**config.mk**
```make
export PLATFORM = asap7
export DESIGN_NAME = alu_exec_ctrl
export DESIGN_NICKNAME = d
export VERILOG_FILES = /design/src/rtl/alu_exec_ctrl.sv
export SDC_FILE = /design/constraint.sdc
export NUM_CORES = 1
export LEC_CHECK = 0
export ABC_AREA = 0
export BUFFER_PORTS_ARGS = -buffer_cell BUFx4_ASAP7_75t_R
export CELL_PAD_IN_SITES_DETAIL_PLACEMENT = 0
export CELL_PAD_IN_SITES_GLOBAL_PLACEMENT = 1
export CORE_UTILIZATION = 51
export CORNER = BC
export CTS_CLUSTER_DIAMETER = 25
export DETAILED_ROUTE_END_ITERATION = 16
export PLACE_DENSITY_LB_ADDON = 0.1
export SYNTH_ARGS = -nofsm -noshare
export SYNTH_HDL_FRONTEND = slang
export SYNTH_SLANG_ARGS = --single-unit
```
**constraint.sdc**
```tcl
# times in ps, capacitances in fF
create_clock -name clk -period 1290 [get_ports clk]
set_input_delay 258 -clock clk [delete_from_list [all_inputs] [get_ports clk]]
set_output_delay 258 -clock clk [all_outputs]
set_load 5 [all_outputs]
```
**src/rtl/alu_exec_ctrl.sv**
```systemverilog
// rtl/alu_exec_ctrl.sv - ALUOp/funct decode with registered execute stage and multi-cycle multu/divu
//
// Purpose: decodes ALUOp and funct, runs single-cycle ALU ops directly into a
// registered result, and runs unsigned multiply/divide as a multi-cycle FSM
// that writes the HI/LO registers.
// Ports:
//   clk, reset          clock, synchronous active-high reset
//   in_valid/in_ready   issue handshake; accept when both high on a rising edge
//   in_aluop, funct     ALUOp from main control, R-type funct field
//   op_a, op_b          operands, sampled only at acceptance
//   out_valid           one-cycle pulse per accepted operation
//   result, zero        registered result and (result == 0)
//   hi, lo              HI/LO registers written by multu/divu
//   busy                multi-cycle op in flight (~in_ready)
module alu_exec_ctrl #(
  parameter int WIDTH      = 32,
  parameter int MUL_CYCLES = WIDTH,
  parameter int DIV_CYCLES = WIDTH
) (
  input  logic             clk,
  input  logic             reset,
  input  logic             in_valid,
  output logic             in_ready,
  input  logic [2:0]       in_aluop,
  input  logic [5:0]       funct,
  input  logic [WIDTH-1:0] op_a,
  input  logic [WIDTH-1:0] op_b,
  output logic             out_valid,
  output logic [WIDTH-1:0] result,
  output logic             zero,
  output logic [WIDTH-1:0] hi,
  output logic [WIDTH-1:0] lo,
  output logic             busy
);

  localparam int MAXC = (MUL_CYCLES > DIV_CYCLES) ? MUL_CYCLES : DIV_CYCLES;
  localparam int CW   = $clog2(MAXC + 1);
  // Bits retired per iteration so that WIDTH bits finish within the cycle budget.
  localparam int MK   = (WIDTH + MUL_CYCLES - 1) / MUL_CYCLES;
  localparam int DK   = (WIDTH + DIV_CYCLES - 1) / DIV_CYCLES;

  typedef enum logic [1:0] {IDLE, MUL, DIV, DONE} state_t;
  typedef enum logic [3:0] {
    OP_NOP, OP_ADD, OP_SUB, OP_AND, OP_OR, OP_SLT,
    OP_MULTU, OP_DIVU, OP_MFHI, OP_MFLO
  } op_t;

  state_t             state;
  op_t                op;
  logic [CW-1:0]      cnt;
  logic [WIDTH-1:0]   alu_res;

  logic [2*WIDTH-1:0] acc, acc_nxt, mcand, mcand_nxt;
  logic [WIDTH-1:0]   mplier, mplier_nxt;
  logic [WIDTH-1:0]   quo, quo_nxt, rem, rem_nxt, divisor;
  logic [WIDTH:0]     trial;

  assign in_ready = (state == IDLE) || (state == DONE);
  assign busy     = ~in_ready;

  always_comb begin
    op = OP_NOP;
    if (in_aluop == 3'b111) begin
      case (funct)
        6'b100000: op = OP_ADD;
        6'b100010: op = OP_SUB;
        6'b100100: op = OP_AND;
        6'b100101: op = OP_OR;
        6'b101010: op = OP_SLT;
        6'b011001: op = OP_MULTU;
        6'b011011: op = OP_DIVU;
        6'b010000: op = OP_MFHI;
        6'b010010: op = OP_MFLO;
        default:   op = OP_NOP;
      endcase
    end else begin
      case (in_aluop)
        3'b001, 3'b101: op = OP_ADD;
        3'b000:         op = OP_SUB;
        3'b100:         op = OP_SLT;
        3'b011:         op = OP_AND;
        3'b010:         op = OP_OR;
        default:        op = OP_NOP;
      endcase
    end
  end

  always_comb begin
    alu_res = '0;
    case (op)
      OP_ADD:  alu_res = op_a + op_b;
      OP_SUB:  alu_res = op_a - op_b;
      OP_AND:  alu_res = op_a & op_b;
      OP_OR:   alu_res = op_a | op_b;
      OP_SLT:  alu_res = {{(WIDTH-1){1'b0}}, ($signed(op_a) < $signed(op_b))};
      OP_MFHI: alu_res = hi;
      OP_MFLO: alu_res = lo;
      default: alu_res = '0;
    endcase
  end

  // Shift-add step; surplus bit slots just see a zero multiplier.
  always_comb begin
    acc_nxt    = acc;
    mcand_nxt  = mcand;
    mplier_nxt = mplier;
    for (int j = 0; j < MK; j++) begin
      if (mplier_nxt[0]) acc_nxt = acc_nxt + mcand_nxt;
      mcand_nxt  = mcand_nxt << 1;
      mplier_nxt = mplier_nxt >> 1;
    end
  end

  // Restoring step; bit slots beyond WIDTH total are skipped so the
  // quotient is not shifted past its final position. A zero divisor
  // naturally yields all-ones quotient and remainder == dividend.
  always_comb begin
    quo_nxt = quo;
    rem_nxt = rem;
    trial   = '0;
    for (int j = 0; j < DK; j++) begin
      if (int'(cnt) * DK + j < WIDTH) begin
        trial   = {rem_nxt, quo_nxt[WIDTH-1]};
        quo_nxt = quo_nxt << 1;
        if (trial >= {1'b0, divisor}) begin
          rem_nxt    = trial[WIDTH-1:0] - divisor;
          quo_nxt[0] = 1'b1;
        end else begin
          rem_nxt = trial[WIDTH-1:0];
        end
      end
    end
  end

  always_ff @(posedge clk) begin
    if (reset) begin
      state     <= IDLE;
      cnt       <= '0;
      out_valid <= 1'b0;
      result    <= '0;
      zero      <= 1'b1;
      hi        <= '0;
      lo        <= '0;
      acc       <= '0;
      mcand     <= '0;
      mplier    <= '0;
      quo       <= '0;
      rem       <= '0;
      divisor   <= '0;
    end else begin
      out_valid <= 1'b0;
      case (state)
        IDLE, DONE: begin
          state <= IDLE;
          if (in_valid) begin
            cnt <= '0;
            if (op == OP_MULTU) begin
              state  <= MUL;
              acc    <= '0;
              mcand  <= {{WIDTH{1'b0}}, op_a};
              mplier <= op_b;
            end else if (op == OP_DIVU) begin
              state   <= DIV;
              quo     <= op_a;
              rem     <= '0;
              divisor <= op_b;
            end else begin
              result    <= alu_res;
              zero      <= (alu_res == '0);
              out_valid <= 1'b1;
            end
          end
        end
        MUL: begin
          acc    <= acc_nxt;
          mcand  <= mcand_nxt;
          mplier <= mplier_nxt;
          cnt    <= cnt + 1'b1;
          if (cnt == CW'(MUL_CYCLES - 1)) begin
            state     <= DONE;
            hi        <= acc_nxt[2*WIDTH-1:WIDTH];
            lo        <= acc_nxt[WIDTH-1:0];
            result    <= acc_nxt[WIDTH-1:0];
            zero      <= (acc_nxt[WIDTH-1:0] == '0);
            out_valid <= 1'b1;
          end
        end
        DIV: begin
          quo <= quo_nxt;
          rem <= rem_nxt;
          cnt <= cnt + 1'b1;
          if (cnt == CW'(DIV_CYCLES - 1)) begin
            state     <= DONE;
            hi        <= rem_nxt;
            lo        <= quo_nxt;
            result    <= quo_nxt;
            zero      <= (quo_nxt == '0);
            out_valid <= 1'b1;
          end
        end
        default: state <= IDLE;
      endcase
    end
  end

endmodule

```
**asap7_excerpts/config.mk**
```make
# Excerpt of asap7/config.mk
# A value set with ?= is a default, which the design's own settings replace.
export DONT_USE_CELLS          = *x1p*_ASAP7* *xp*_ASAP7*
export DONT_USE_CELLS          += SDF* ICG*
export PLACE_DENSITY ?= 0.60
export MIN_ROUTING_LAYER       ?= M2
export MIN_CLK_ROUTING_LAYER   ?= M4
export MAX_ROUTING_LAYER       ?= M7
```
**asap7_excerpts/tech.lef**
```lef
# Excerpt of asap7/lef/asap7_tech_1x_201209.lef
LAYER M2
  TYPE ROUTING ;
  DIRECTION HORIZONTAL ;
  WIDTH 0.018 ;
  PITCH 0.045 0.036 ;
END M2
LAYER M3
  TYPE ROUTING ;
  DIRECTION VERTICAL ;
  PITCH 0.036 ;
  WIDTH 0.018 ;
END M3
LAYER M4
  TYPE ROUTING ;
  DIRECTION HORIZONTAL ;
  PITCH 0.048 ;
  WIDTH 0.024 ;
END M4
LAYER M5
  TYPE ROUTING ;
  DIRECTION VERTICAL ;
  PITCH 0.048 ;
  WIDTH 0.024 ;
END M5
LAYER M6
  TYPE ROUTING ;
  DIRECTION HORIZONTAL ;
  PITCH 0.064 ;
  WIDTH 0.032 ;
END M6
LAYER M7
  TYPE ROUTING ;
  DIRECTION VERTICAL ;
  PITCH 0.064 ;
  WIDTH 0.032 ;
  TYPE ROUTING ;
  DIRECTION VERTICAL ;
END M7
# Excerpt of asap7/lef/asap7sc7p5t_28_R_1x_220121a.lef
SITE asap7sc7p5t
  CLASS CORE ;
  SIZE 0.054 BY 0.270 ;
END asap7sc7p5t
```
**asap7_excerpts/setRC.tcl**
```tcl
# Excerpt of asap7/setRC.tcl
# Resistance in kohm and capacitance in fF, per um of wire. Final timing uses extracted values instead.
set_layer_rc -layer M2 -resistance 4.62311E-02 -capacitance 1.84542E-01
set_layer_rc -layer M3 -resistance 3.63251E-02 -capacitance 1.53955E-01
set_layer_rc -layer M4 -resistance 2.03083E-02 -capacitance 1.89434E-01
set_layer_rc -layer M5 -resistance 1.93005E-02 -capacitance 1.71593E-01
set_layer_rc -layer M6 -resistance 1.18619E-02 -capacitance 1.76146E-01
set_layer_rc -layer M7 -resistance 1.25311E-02 -capacitance 1.47030E-01
set_wire_rc -signal -resistance 3.23151E-02 -capacitance 1.73323E-01
set_wire_rc -clock -resistance 5.13971E-02 -capacitance 1.44549E-01
```
**asap7_excerpts/cells.lib**
```liberty
/* Parts of the Liberty data used for synthesis and timing (excerpt, values as in the source).
   Cells: for some kinds of gate, the type with the most total area after synthesis. Some cells of
   the worst setup path after layout are included. Some of that path's arcs have their delay table,
   with only the index points near the path's slews and loads. Further tables are examples, with
   their first few index points only. All files have the units and conditions of the first. Other
   cells, attributes and tables are omitted. */
/* asap7/lib/NLDM/asap7sc7p5t_INVBUF_RVT_FF_nldm_220122.lib.gz */
library (asap7sc7p5t_INVBUF_RVT_FF_nldm_211120) {
  delay_model : table_lookup;
  capacitive_load_unit (1,ff);
  leakage_power_unit : "1pW";
  time_unit : "1ps";
  voltage_unit : "1V";
  input_threshold_pct_fall : 50;
  input_threshold_pct_rise : 50;
  nom_temperature : 0;
  nom_voltage : 0.77;
  output_threshold_pct_fall : 50;
  output_threshold_pct_rise : 50;
  slew_lower_threshold_pct_fall : 10;
  slew_lower_threshold_pct_rise : 10;
  slew_upper_threshold_pct_fall : 90;
  slew_upper_threshold_pct_rise : 90;
  operating_conditions (PVT_0P77V_0C) {
    process : 1;
    temperature : 0;
    voltage : 0.77;
  }
  lu_table_template (delay_template_7x7_x1) {
    variable_1 : input_net_transition;
    variable_2 : total_output_net_capacitance;
  }
  cell (BUFx3_ASAP7_75t_R) {
    area : 0.08748;
    pin (Y) {
      direction : output;
      function : "A";
      timing () {
        related_pin : "A";
        timing_sense : positive_unate;
        timing_type : combinational;
        cell_rise (delay_template_7x7_x1) {
          index_1 ("5, 10, 20");
          index_2 ("11.52, 23.04");
          values ( \
            "21.4832, 31.7658", \
            "22.9715, 33.2555", \
            "25.6585, 35.9459" \
          );
        }
      }
    }
    pin (A) {
      direction : input;
      capacitance : 0.693513;
    }
  }
  cell (BUFx4_ASAP7_75t_R) {
    area : 0.10206;
    pin (Y) {
      direction : output;
      function : "A";
      timing () {
        related_pin : "A";
        timing_sense : positive_unate;
        timing_type : combinational;
        cell_fall (delay_template_7x7_x1) {
          index_1 ("80, 160");
          index_2 ("2.88, 5.76, 11.52, 23.04");
          values ( \
            "38.9961, 41.8456, 46.309, 53.9355", \
            "51.3636, 54.4924, 59.4302, 67.4496" \
          );
        }
      }
    }
    pin (A) {
      direction : input;
      capacitance : 0.581966;
    }
  }
  cell (INVx1_ASAP7_75t_R) {
    area : 0.04374;
    pin (Y) {
      direction : output;
      function : "!A";
      timing () {
        related_pin : "A";
        timing_sense : negative_unate;
        timing_type : combinational;
        cell_rise (delay_template_7x7_x1) {
          index_1 ("40, 80, 160");
          index_2 ("0.72, 1.44, 2.88");
          values ( \
            "11.5826, 15.3862, 21.4407", \
            "15.5679, 20.7902, 28.861", \
            "21.3729, 28.3053, 39.0587" \
          );
        }
      }
    }
    pin (A) {
      direction : input;
      capacitance : 0.683716;
    }
  }
  cell (INVx2_ASAP7_75t_R) {
    area : 0.05832;
    pin (Y) {
      direction : output;
      function : "!A";
      timing () {
        related_pin : "A";
        timing_sense : negative_unate;
        timing_type : combinational;
        cell_fall (delay_template_7x7_x1) {
          index_1 ("160, 320");
          index_2 ("11.52, 23.04");
          values ( \
            "45.5245, 69.041", \
            "58.4144, 90.0868" \
          );
        }
      }
    }
    pin (A) {
      direction : input;
      capacitance : 1.32045;
    }
  }
}
/* asap7/lib/NLDM/asap7sc7p5t_OA_RVT_FF_nldm_211120.lib.gz */
library (asap7sc7p5t_OA_RVT_FF_nldm_211120) {
  cell (OA211x2_ASAP7_75t_R) {
    area : 0.11664;
    leakage_power () {
      value : 109.87;
    }
    pin (Y) {
      direction : output;
      function : "(A1 * B * C) + (A2 * B * C)";
    }
    pin (A1) {
      direction : input;
      capacitance : 0.541166;
    }
    pin (A2) {
      direction : input;
      capacitance : 0.570419;
    }
    pin (B) {
      direction : input;
      capacitance : 0.437017;
    }
    pin (C) {
      direction : input;
      capacitance : 0.447261;
    }
  }
}
/* asap7/lib/NLDM/asap7sc7p5t_SIMPLE_RVT_FF_nldm_211120.lib.gz */
library (asap7sc7p5t_SIMPLE_RVT_FF_nldm_250407) {
  lu_table_template (delay_template_7x7) {
    variable_1 : input_net_transition;
    variable_2 : total_output_net_capacitance;
  }
  cell (AND2x2_ASAP7_75t_R) {
    area : 0.08748;
    cell_leakage_power : 91.3895;
    leakage_power () {
      value : 91.3895;
    }
    pin (Y) {
      direction : output;
      function : "(A * B)";
    }
    pin (A) {
      direction : input;
      capacitance : 0.565527;
    }
    pin (B) {
      direction : input;
      capacitance : 0.577011;
    }
  }
  cell (NAND2x1_ASAP7_75t_R) {
    area : 0.08748;
    cell_leakage_power : 73.0228;
    leakage_power () {
      value : 73.0228;
    }
    pin (Y) {
      direction : output;
      function : "(!A) + (!B)";
      timing () {
        related_pin : "B";
        timing_sense : negative_unate;
        timing_type : combinational;
        cell_rise (delay_template_7x7) {
          index_1 ("20, 40, 80, 160");
          index_2 ("11.52, 23.04, 46.08");
          values ( \
            "40.2995, 70.6058, 131.058", \
            "47.2529, 77.6117, 138.115", \
            "61.0688, 91.7357, 152.261", \
            "82.2779, 119.461, 180.477" \
          );
        }
      }
    }
    pin (A) {
      direction : input;
      capacitance : 1.07898;
    }
    pin (B) {
      direction : input;
      capacitance : 1.08055;
    }
  }
  cell (NAND2x2_ASAP7_75t_R) {
    area : 0.1458;
    pin (Y) {
      direction : output;
      function : "(!A) + (!B)";
      timing () {
        related_pin : "B";
        timing_sense : negative_unate;
        timing_type : combinational;
        cell_fall (delay_template_7x7) {
          index_1 ("40, 80");
          index_2 ("23.04, 46.08");
          values ( \
            "38.0818, 61.4642", \
            "48.6971, 73.8867" \
          );
        }
      }
    }
    pin (A) {
      direction : input;
      capacitance : 2.09909;
    }
    pin (B) {
      direction : input;
      capacitance : 2.22176;
    }
  }
  cell (XNOR2x2_ASAP7_75t_R) {
    area : 0.16038;
    cell_leakage_power : 154.365;
    leakage_power () {
      value : 154.365;
    }
    pin (Y) {
      direction : output;
      function : "(A * B) + (!A * !B)";
    }
    pin (A) {
      direction : input;
      capacitance : 1.08224;
    }
    pin (B) {
      direction : input;
      capacitance : 1.01434;
    }
  }
}
/* asap7/lib/NLDM/asap7sc7p5t_SEQ_RVT_FF_nldm_220123.lib */
library (asap7sc7p5t_SEQ_RVT_FF_nldm_220123) {
  lu_table_template (delay_template_7x7) {
    variable_1 : input_net_transition;
    variable_2 : total_output_net_capacitance;
  }
  power_lut_template (passive_power_template_7x1) {
    variable_1 : input_transition_time;
  }
  cell (DFFHQNx1_ASAP7_75t_R) {
    area : 0.2916;
    leakage_power () {
      value : 150.698;
    }
    pin (QN) {
      direction : output;
      function : "IQN";
      timing () {
        related_pin : "CLK";
        timing_sense : non_unate;
        timing_type : rising_edge;
        cell_fall (delay_template_7x7) {
          index_1 ("10, 20");
          index_2 ("5.76, 11.52");
          values ( \
            "51.954, 66.7169", \
            "54.6668, 69.46" \
          );
        }
      }
    }
    pin (CLK) {
      direction : input;
      capacitance : 0.52201;
      internal_power () {
        when : "(!D * !QN)";
        fall_power (passive_power_template_7x1) {
          index_1 ("5, 10");
          values ( \
            "0.729938, 0.724046" \
          );
        }
      }
    }
    pin (D) {
      direction : input;
      capacitance : 0.62135;
    }
    ff (IQN,IQNN) {
      clocked_on : "CLK";
      next_state : "!D";
    }
  }
}
```
# After elaboration in Yosys (flattened, before gate mapping)
# Index checks and enable logic that the tools add are counted.
[word_totals]
regBits = 362
in_bits = 76
out_inout_bits = 100
[op_classes]
addsub = 5
n_lt_le_gt_ge = 3
n_eq_ne = 36
n_mux = 54
n_bitwise = 4
reduce_logical = 17
[op_table]
columns = ["cell", "count"]
rows = [
  ["32-bit 2-to-1 mux", 18],
  ["64-bit 2-to-1 mux", 5],
  ["32-bit one-hot mux with 2 select lines", 5],
  ["64-bit one-hot mux with 2 select lines", 2],
  ["32-bit one-hot mux with 7 select lines", 1],
  ["32-bit zero test", 3],
  ["32-bit one-hot mux with 3 select lines", 1],
  ["64-bit adder", 1],
  ["32-bit subtractor", 2],
  ["4-bit one-hot mux with 9 select lines", 1],
  ["33-bit by 32-bit greater-or-equal comparator with 1-bit output", 1],
  ["32-bit adder", 1],
  ["32-bit AND", 1],
  ["32-bit < comparator", 1],
  ["32-bit bitwise OR", 1],
  ["6-bit by 5-bit == test with 1-bit output, second input constant", 5],
  ["6-bit == test, second input constant", 5],
  ["4-bit by 3-bit == test with 1-bit output, second input constant", 4],
  ["3-bit one-hot mux with 5 select lines", 1],
  ["2-bit != test, second input constant", 7],
  ["6-bit one-hot mux with 2 select lines", 1],
  ["1-bit 2-to-1 mux", 10],
  ["3-bit == test, second input constant", 3],
  ["4-bit by 2-bit == test with 1-bit output, second input constant", 2],
  ["24 further kinds", 37],
]

# Longest topological paths before layout
[depth]
ltp_word = 11
ltp_mapped = 16

# Worst setup path before layout
# OpenSTA, ideal clock, no wires.
[synth_timing]
path_type = "input to register"
startpoint = "in op_b[0]"
endpoint = "reg zero"
setup_ps = 15.1
arrival_ps = 608.6
required_ps = 1274.9
setup_slack_ps = 666.3
cell_stages = 16
n_path_buf = 1
cell_sequence = "BUFx2 AND2x2 FAx1 AND2x2 AO221x1 AO22x1 MAJx2 XNOR2x2 OA222x2 OA21x2 AND5x2 AND5x1 AND5x1 AND5x1 AND3x1 OA33x2"
[synth_via]
elab_chain_len = 7
word_cells_on_any_way = 11
classes_between = "add/sub: 2; order compare: 1; mux: 5; bitwise: 2; reduce/logical: 1"
[synth_lines]
columns = ["item", "line", "rtl"]
rows = [
  ["start, declared", "27", "input logic [WIDTH-1:0] op_b,"],
  ["32-bit subtractor (tied with other cells)", "92", "OP_SUB: alu_res = op_a - op_b;"],
  ["32-bit one-hot mux with 7 select lines *", "90", "case (op)"],
  ["32-bit zero test *", "169", "zero <= (alu_res == '0);"],
  ["1-bit 2-to-1 mux *", "162", "end else if (op == OP_DIVU) begin"],
  ["1-bit 2-to-1 mux *", "157", "if (op == OP_MULTU) begin"],
  ["1-bit 2-to-1 mux *", "155", "if (in_valid) begin"],
  ["1-bit one-hot mux with 3 select lines *", "152", "case (state)"],
  ["end signal, assigned", "169", ""],
  ["end signal, assigned", "184", "zero <= (acc_nxt[WIDTH-1:0] == '0);"],
  ["end signal, assigned", "197", "zero <= (quo_nxt == '0);"],
  ["end, declared", "30", "output logic zero,"],
]
# Every way passes the cells marked *; elsewhere a longest branch is shown, timed or not. The select of a mux whose other input is x is not followed.
# A chain may end at the register's enable or synchronous reset.

# Worst setup path after layout
[layout_timing]
startpoint = "reg state[1]"
endpoint = "out in_ready"
[layout_via]
elab_chain_len = 2
word_cells_on_any_way = 3
classes_between = "eq/ne: 1; reduce/logical: 2"
[layout_lines]
columns = ["item", "line", "rtl"]
rows = [
  ["start, declared", "48", "state_t state;"],
  ["start signal, assigned", "137", "state <= IDLE;"],
  ["start signal, assigned", "154", "state <= IDLE;"],
  ["start signal, assigned", "158", "state <= MUL;"],
  ["2-bit == test or 2-bit zero test (tied branches)", "58", "assign in_ready = (state == IDLE) || (state == DONE);"],
  ["1-bit logical OR *", "58", ""],
  ["end, declared", "23", "output logic in_ready,"],
]
# Every way passes the cells marked *; elsewhere a longest branch is shown, timed or not.

# Cells and area after synthesis, for the excerpt's cell types
[synth_cell_usage]
columns = ["cell", "count", "total_area_um2"]
rows = [
  ["DFFHQNx1", 362, 105.559],
  ["XNOR2x2", 243, 38.972],
  ["OA211x2", 281, 32.776],
  ["AND2x2", 333, 29.131],
  ["NAND2x1", 312, 27.294],
  ["INVx1", 321, 14.041],
  ["BUFx3", 12, 1.050],
  ["BUFx4", 1, 0.102],
  ["INVx2", 1, 0.058],
  ["types not in the excerpt (41)", 2145, 231.370],
  ["all cells", 4011, 480.353],
]

# Worst setup path after layout, arc by arc
# Loads are pin plus wire capacitance. Wire resistance can move a delay away from a plain table lookup.
[layout_path_start]
path_type = "register to output"
launch_clk_at_ps = 75.1
[layout_path_arcs]
columns = ["cell", "arc", "edges", "wire_delay_in_ps", "in_slew_ps", "fanout", "load_cap_fF", "arc_delay_ps", "t_out_ps"]
rows = [
  ["DFFHQNx1", "CLK to QN", "rise to fall", 0.0, 15.6, 5, 6.67, 55.5, 130.6],
  ["INVx1", "A to Y", "fall to rise", 0.1, 44.1, 1, 0.71, 11.9, 142.6],
  ["BUFx3", "A to Y", "rise to rise", 0.0, 14.0, 16, 19.50, 28.1, 170.7],
  ["NAND2x2", "B to Y", "rise to fall", 4.9, 48.1, 26, 25.32, 40.3, 215.9],
  ["NAND2x1", "B to Y", "fall to rise", 4.8, 71.4, 26, 31.65, 106.6, 327.4],
  ["INVx2", "A to Y", "rise to fall", 1.9, 207.7, 14, 17.16, 58.4, 387.7],
  ["BUFx4", "A to Y", "fall to fall", 0.4, 94.7, 1, 5.85, 43.8, 432.0],
]
[layout_capture]
arrival_ps = 433.0
required_ps = 1032.0
setup_slack_ps = 599.0

==> summary.md <==
| Metric | Value |
|---|---|
| Status | `finished, final reports clean` |
| Post-synth cell types | `50` |
| Crit path kind | `flip-flop to output pin` |
| Post-DRT Antenna Nets | `0` |
| Nets | `between 3000 and 4000` |
| Initial DRC Count | `between 900 and 1000` |
| Switching pwr | `325.9 uW` |
| Num Clock Sinks | `362` |
| Wl on M2 | `just over 5000 um` |
| Vias in the first global route | `~32000` |
| I/O pin count | `176` |
| Comb power frac | `around a quarter` |
| Most frequent cells after synthesis | `362 x DFFHQNx1, 333 x AND2x2, 328 x BUFx2` |
| Slew margin rel. | `under 10%` |
| Starting Density | `between 50% and 60%` |
| Power Density | `between 2000 and 2500 mW/mm^2` |
| Max stage delay cell, worst path | `NAND2x1` |
| Crit path launch type | `flip-flop` |
| Post_cts resized | `0` |
| Multi-input logic area | `334.9 sq um` |
| Syn Nets | `a little over 4000` |
| Detailed placer's ending HPWL | `10890 um` |
| Synth area leaders | `DFFHQNx1 22%, XNOR2x2 8.1%, OA211x2 6.8%` |
| Setup bufs post-CTS | `0` |
| Count leader, synth | `DFFHQNx1` |
| Stages on the worst setup path | `6` |
| DR WL M3 | `a little over 7000 um` |
| Total Neg Setup Slack | `0 ps` |
| Sequential element share of the synthesized area | `between 20% and 30%` |
| Final slew viol count | `0` |
| Wire length on M4 | `approximately 1600 um` |
| IO buf count | `around 180` |
| # Max-Cap Violations | `0` |
| WP data arrival | `~430 ps` |
| GPL Wtd Cong | `roughly 0.63` |
| Avg WL per Cell | `3.441 um` |
| Worst Path Required | `1032 ps` |
| M4 Use GR | `under 10%` |
| CP Capture Point | `in_ready` |
| Clock root cell | `BUFx8` |
| Seq pwr share | `between 40 and 50%` |
| Reg2reg start | `state[1]$_SDFFE_PP0P_` |
| M2 Track Usage GR | `roughly a third` |
| P&R area growth vs syn | `2.823%` |
| Yosys top cell by area | `DFFHQNx1` |
| Mapped Avg Cell Area | `0.1198 sq um` |
| Fin crit period | `691.0 ps` |
| Pin count of the biggest net entering global routing | `~130` |
| Vias post-DR | `between 30000 and 40000` |
| Htree depth | `1` |
| Sw frac | `just over 30%` |
| Share of cells above drive strength 1 | `43.70%` |
| Flops & latches, synth | `between 300 and 400` |
| Clk pwr share | `roughly 34%` |
| CP cell instances | `INVx1 > BUFx3 > NAND2x2 > NAND2x1 > INVx2 > BUFx4` |
| Post-Synthesis Cell Area | `480.4 sq um` |
| Die area | `approximately 0.0011 sq mm` |
| Max Buffers Root-to-Sink | `3` |
| Yosys top cell area share | `21.98%` |
| Pre-antenna DRT Iters | `4` |
| Final Skew | `approximately 10 ps` |
| Fill cell count | `5332` |
| Post-Synthesis Cells | `approximately 4000` |
| CTS clk-pin slew, worst paths | `approximately 16 ps` |
| Ys flop type | `DFFHQNx1` |
| M3 Use GR | `33.13%` |
| RR Endpoint | `result[10]$_SDFFE_PP0P_` |
| Power Internal | `approximately 740 uW` |
| Die Wd | `approximately 33 um` |
| Clock latency on the worst-skew pair | `between 70 and 80 ps` |
| R2R cell count | `11` |
| Global routing's busiest layer | `M2` |
| Finished layout cell area | `slightly below 500 sq um` |
| Worst vdd ir | `0.001430 V` |
| FP Rows | `~110` |
| CORE AREA | `around 930 sq um` |
| Global-route wire length before repair | `20330 um` |
| RSZ-0062 raised after global routing | `no` |
| CTS tree | `built` |
| Worst Hold Class | `flip-flop to flip-flop` |
| Crit path max-delay family | `simple AND/OR/NAND/NOR gates` |
| Tot GR Track Use | `about 15%` |
| CTS Hold Bufs | `0` |
| Routed WL | `between 10000 and 15000 um` |
| Die extent in y | `about 33 um` |
| Leakage | `between 300 and 400 nW` |
| Slew @ Worst Pin | `about 290 ps` |
| Largest fanout on the critical path | `26` |
| Worst reg-to-reg setup slack | `649 ps` |
| Reg area | `105.6 sq um` |
| Slowest stage delay, CP | `about 110 ps` |
| Final setup vio count | `0` |
| Critical path startpoint | `state[1]$_SDFFE_PP0P_` |
| Routed vias/inst | `between 9 and 10` |
| Post-route DRC violation count | `0` |
| Final period util | `between 50 and 60%` |
| Asr flop ratio synth | `0%` |
| Grt ovf | `0` |
| Fmax | `around 1400 MHz` |
| Synth warnings | `1` |
| Placed Area | `483.0 sq um` |
| Total CTS buffers | `23` |
| CP bufs+invs | `4` |
| Critical Path End Type | `output pin` |
| Final Hold Fails | `0` |
| N_diodes | `0` |
[layout make-up]
cell class | instances | area share (%)
Sequential cell | 362 | 21.38
Clock buffer | 31 | 1.656
Clock inverter | 10 | 0.4192
Multi-Input combinational cell | 2979 | 67.81
Inverter | 323 | 2.881
Timing Repair Buffer | 197 | 4.183
Tap cell | 283 | 1.671
[layer usage]
metal | part of all wire (%) | vias up
M7 | 0 | -
M6 | 0.049 | 0
M5 | 2.7 | 10
M4 | 11 | 263
M3 | 50 | 2332
M2 | 36 | 21390
M1 | - | 13760
[worst reg2reg max path, stage by stage, from the launching register on]
cell and delay [ps]:
DFFHQNx1 57, INVx1 10, BUFx3 27, NAND2x2 54
NAND2x1 94, INVx2 67, OR3x1 35, OR3x2 64
OAI21x1 108, OA211x2 78, OAI21x1 11, OA211x2 26
[registers in the layout, summed over array words and instances (netlist names)]
| register | cells |
|---|---|
| rem | 32 |
| zero | 1 |
| mplier | 32 |
| divisor | 32 |
| state | 2 |
| result | 32 |
| acc | 64 |
| hi | 32 |
| lo | 32 |
| quo | 32 |
| mcand | 64 |
| out_valid | 1 |
| cnt | 6 |
[metrics by stage]
step           std cells  hold slack [ps]  utilization (%)  power (mW)  setup WS (ps)
2_1_floorplan       4011            39.04                -      0.6687          666.3
3_3_place_gp        4142            40.13            51.71      0.7138          569.8
3_5_place_dp        4142            40.05            51.71      0.7138          576.3
4_1_cts             4183            40.86            52.80       1.067          605.3
5_1_grt             4185            41.41            52.87       1.088          590.1
6_report            4185            40.68            52.87       1.067          599.0
[cell usage in the layout, fill, tap and decap left out, types with 13 or more instances in the layout]
cell      Yosys  routed
AND3x1      133     133
AND5x1       13      13
XNOR2x2     243     243
AO22x1       24      24
AND4x1       52      52
BUFx16f       0      22
BUFx3        12      13
OR2x2       129     129
AO221x1      62      62
OAI22x1      53      53
AND2x2      333     333
DFFHQNx1    362     361
OAI21x1      68      68
XOR2x2      102     102
AOI21x1      50      50
BUFx4         1     175
AOI221x1     22      22
AO32x1       66      66
AOI211x1     73      73
MAJx2       112     111
NAND2x1     312     310
AO21x1      285     285
OR4x1        34      34
OR3x1        83      81
AO31x2       17      17
OA211x2     281     281
INVx1       321     319
NOR2x1      160     160
OA21x2      195     195
[power groups by stage]
stage | sequential [mW] | combinational (mW) | clock [mW]
5_1_grt | 0.437 | 0.272 | 0.379
3_3_place_gp | 0.452 | 0.262 | 0
2_1_floorplan | 0.449 | 0.220 | 0
3_5_place_dp | 0.452 | 0.262 | 0
6_report | 0.438 | 0.265 | 0.365
4_1_cts | 0.438 | 0.262 | 0.367
[worst min-delay path by stage]
stage | start | to | depth (start not counted)
after floorplan | hi[29]$_SDFFE_PP0P_ | hi[29]$_SDFFE_PP0P_ | 1
after global placement | hi[24]$_SDFFE_PP0P_ | hi[24]$_SDFFE_PP0P_ | 1
after detailed placement | hi[24]$_SDFFE_PP0P_ | hi[24]$_SDFFE_PP0P_ | 1
after CTS | hi[24]$_SDFFE_PP0P_ | hi[24]$_SDFFE_PP0P_ | 1
after global routing | lo[1]$_SDFFE_PP0P_ | lo[1]$_SDFFE_PP0P_ | 1
final | result[21]$_SDFFE_PP0P_ | result[21]$_SDFFE_PP0P_ | 1
[kinds of logic after synthesis]
kind of cell,count (synthesis),synth area share [%]
AND/OR/NAND/NOR,1274,23.85
buffers and inverters,670,8.335
flip-flops,362,21.98
adder cells (fa/ha/maj),116,3.230
AO/OA/AOI/OAI,1243,31.06
XOR/XNOR,346,11.56
No activity file was read; power rests on OpenSTA's default activity.
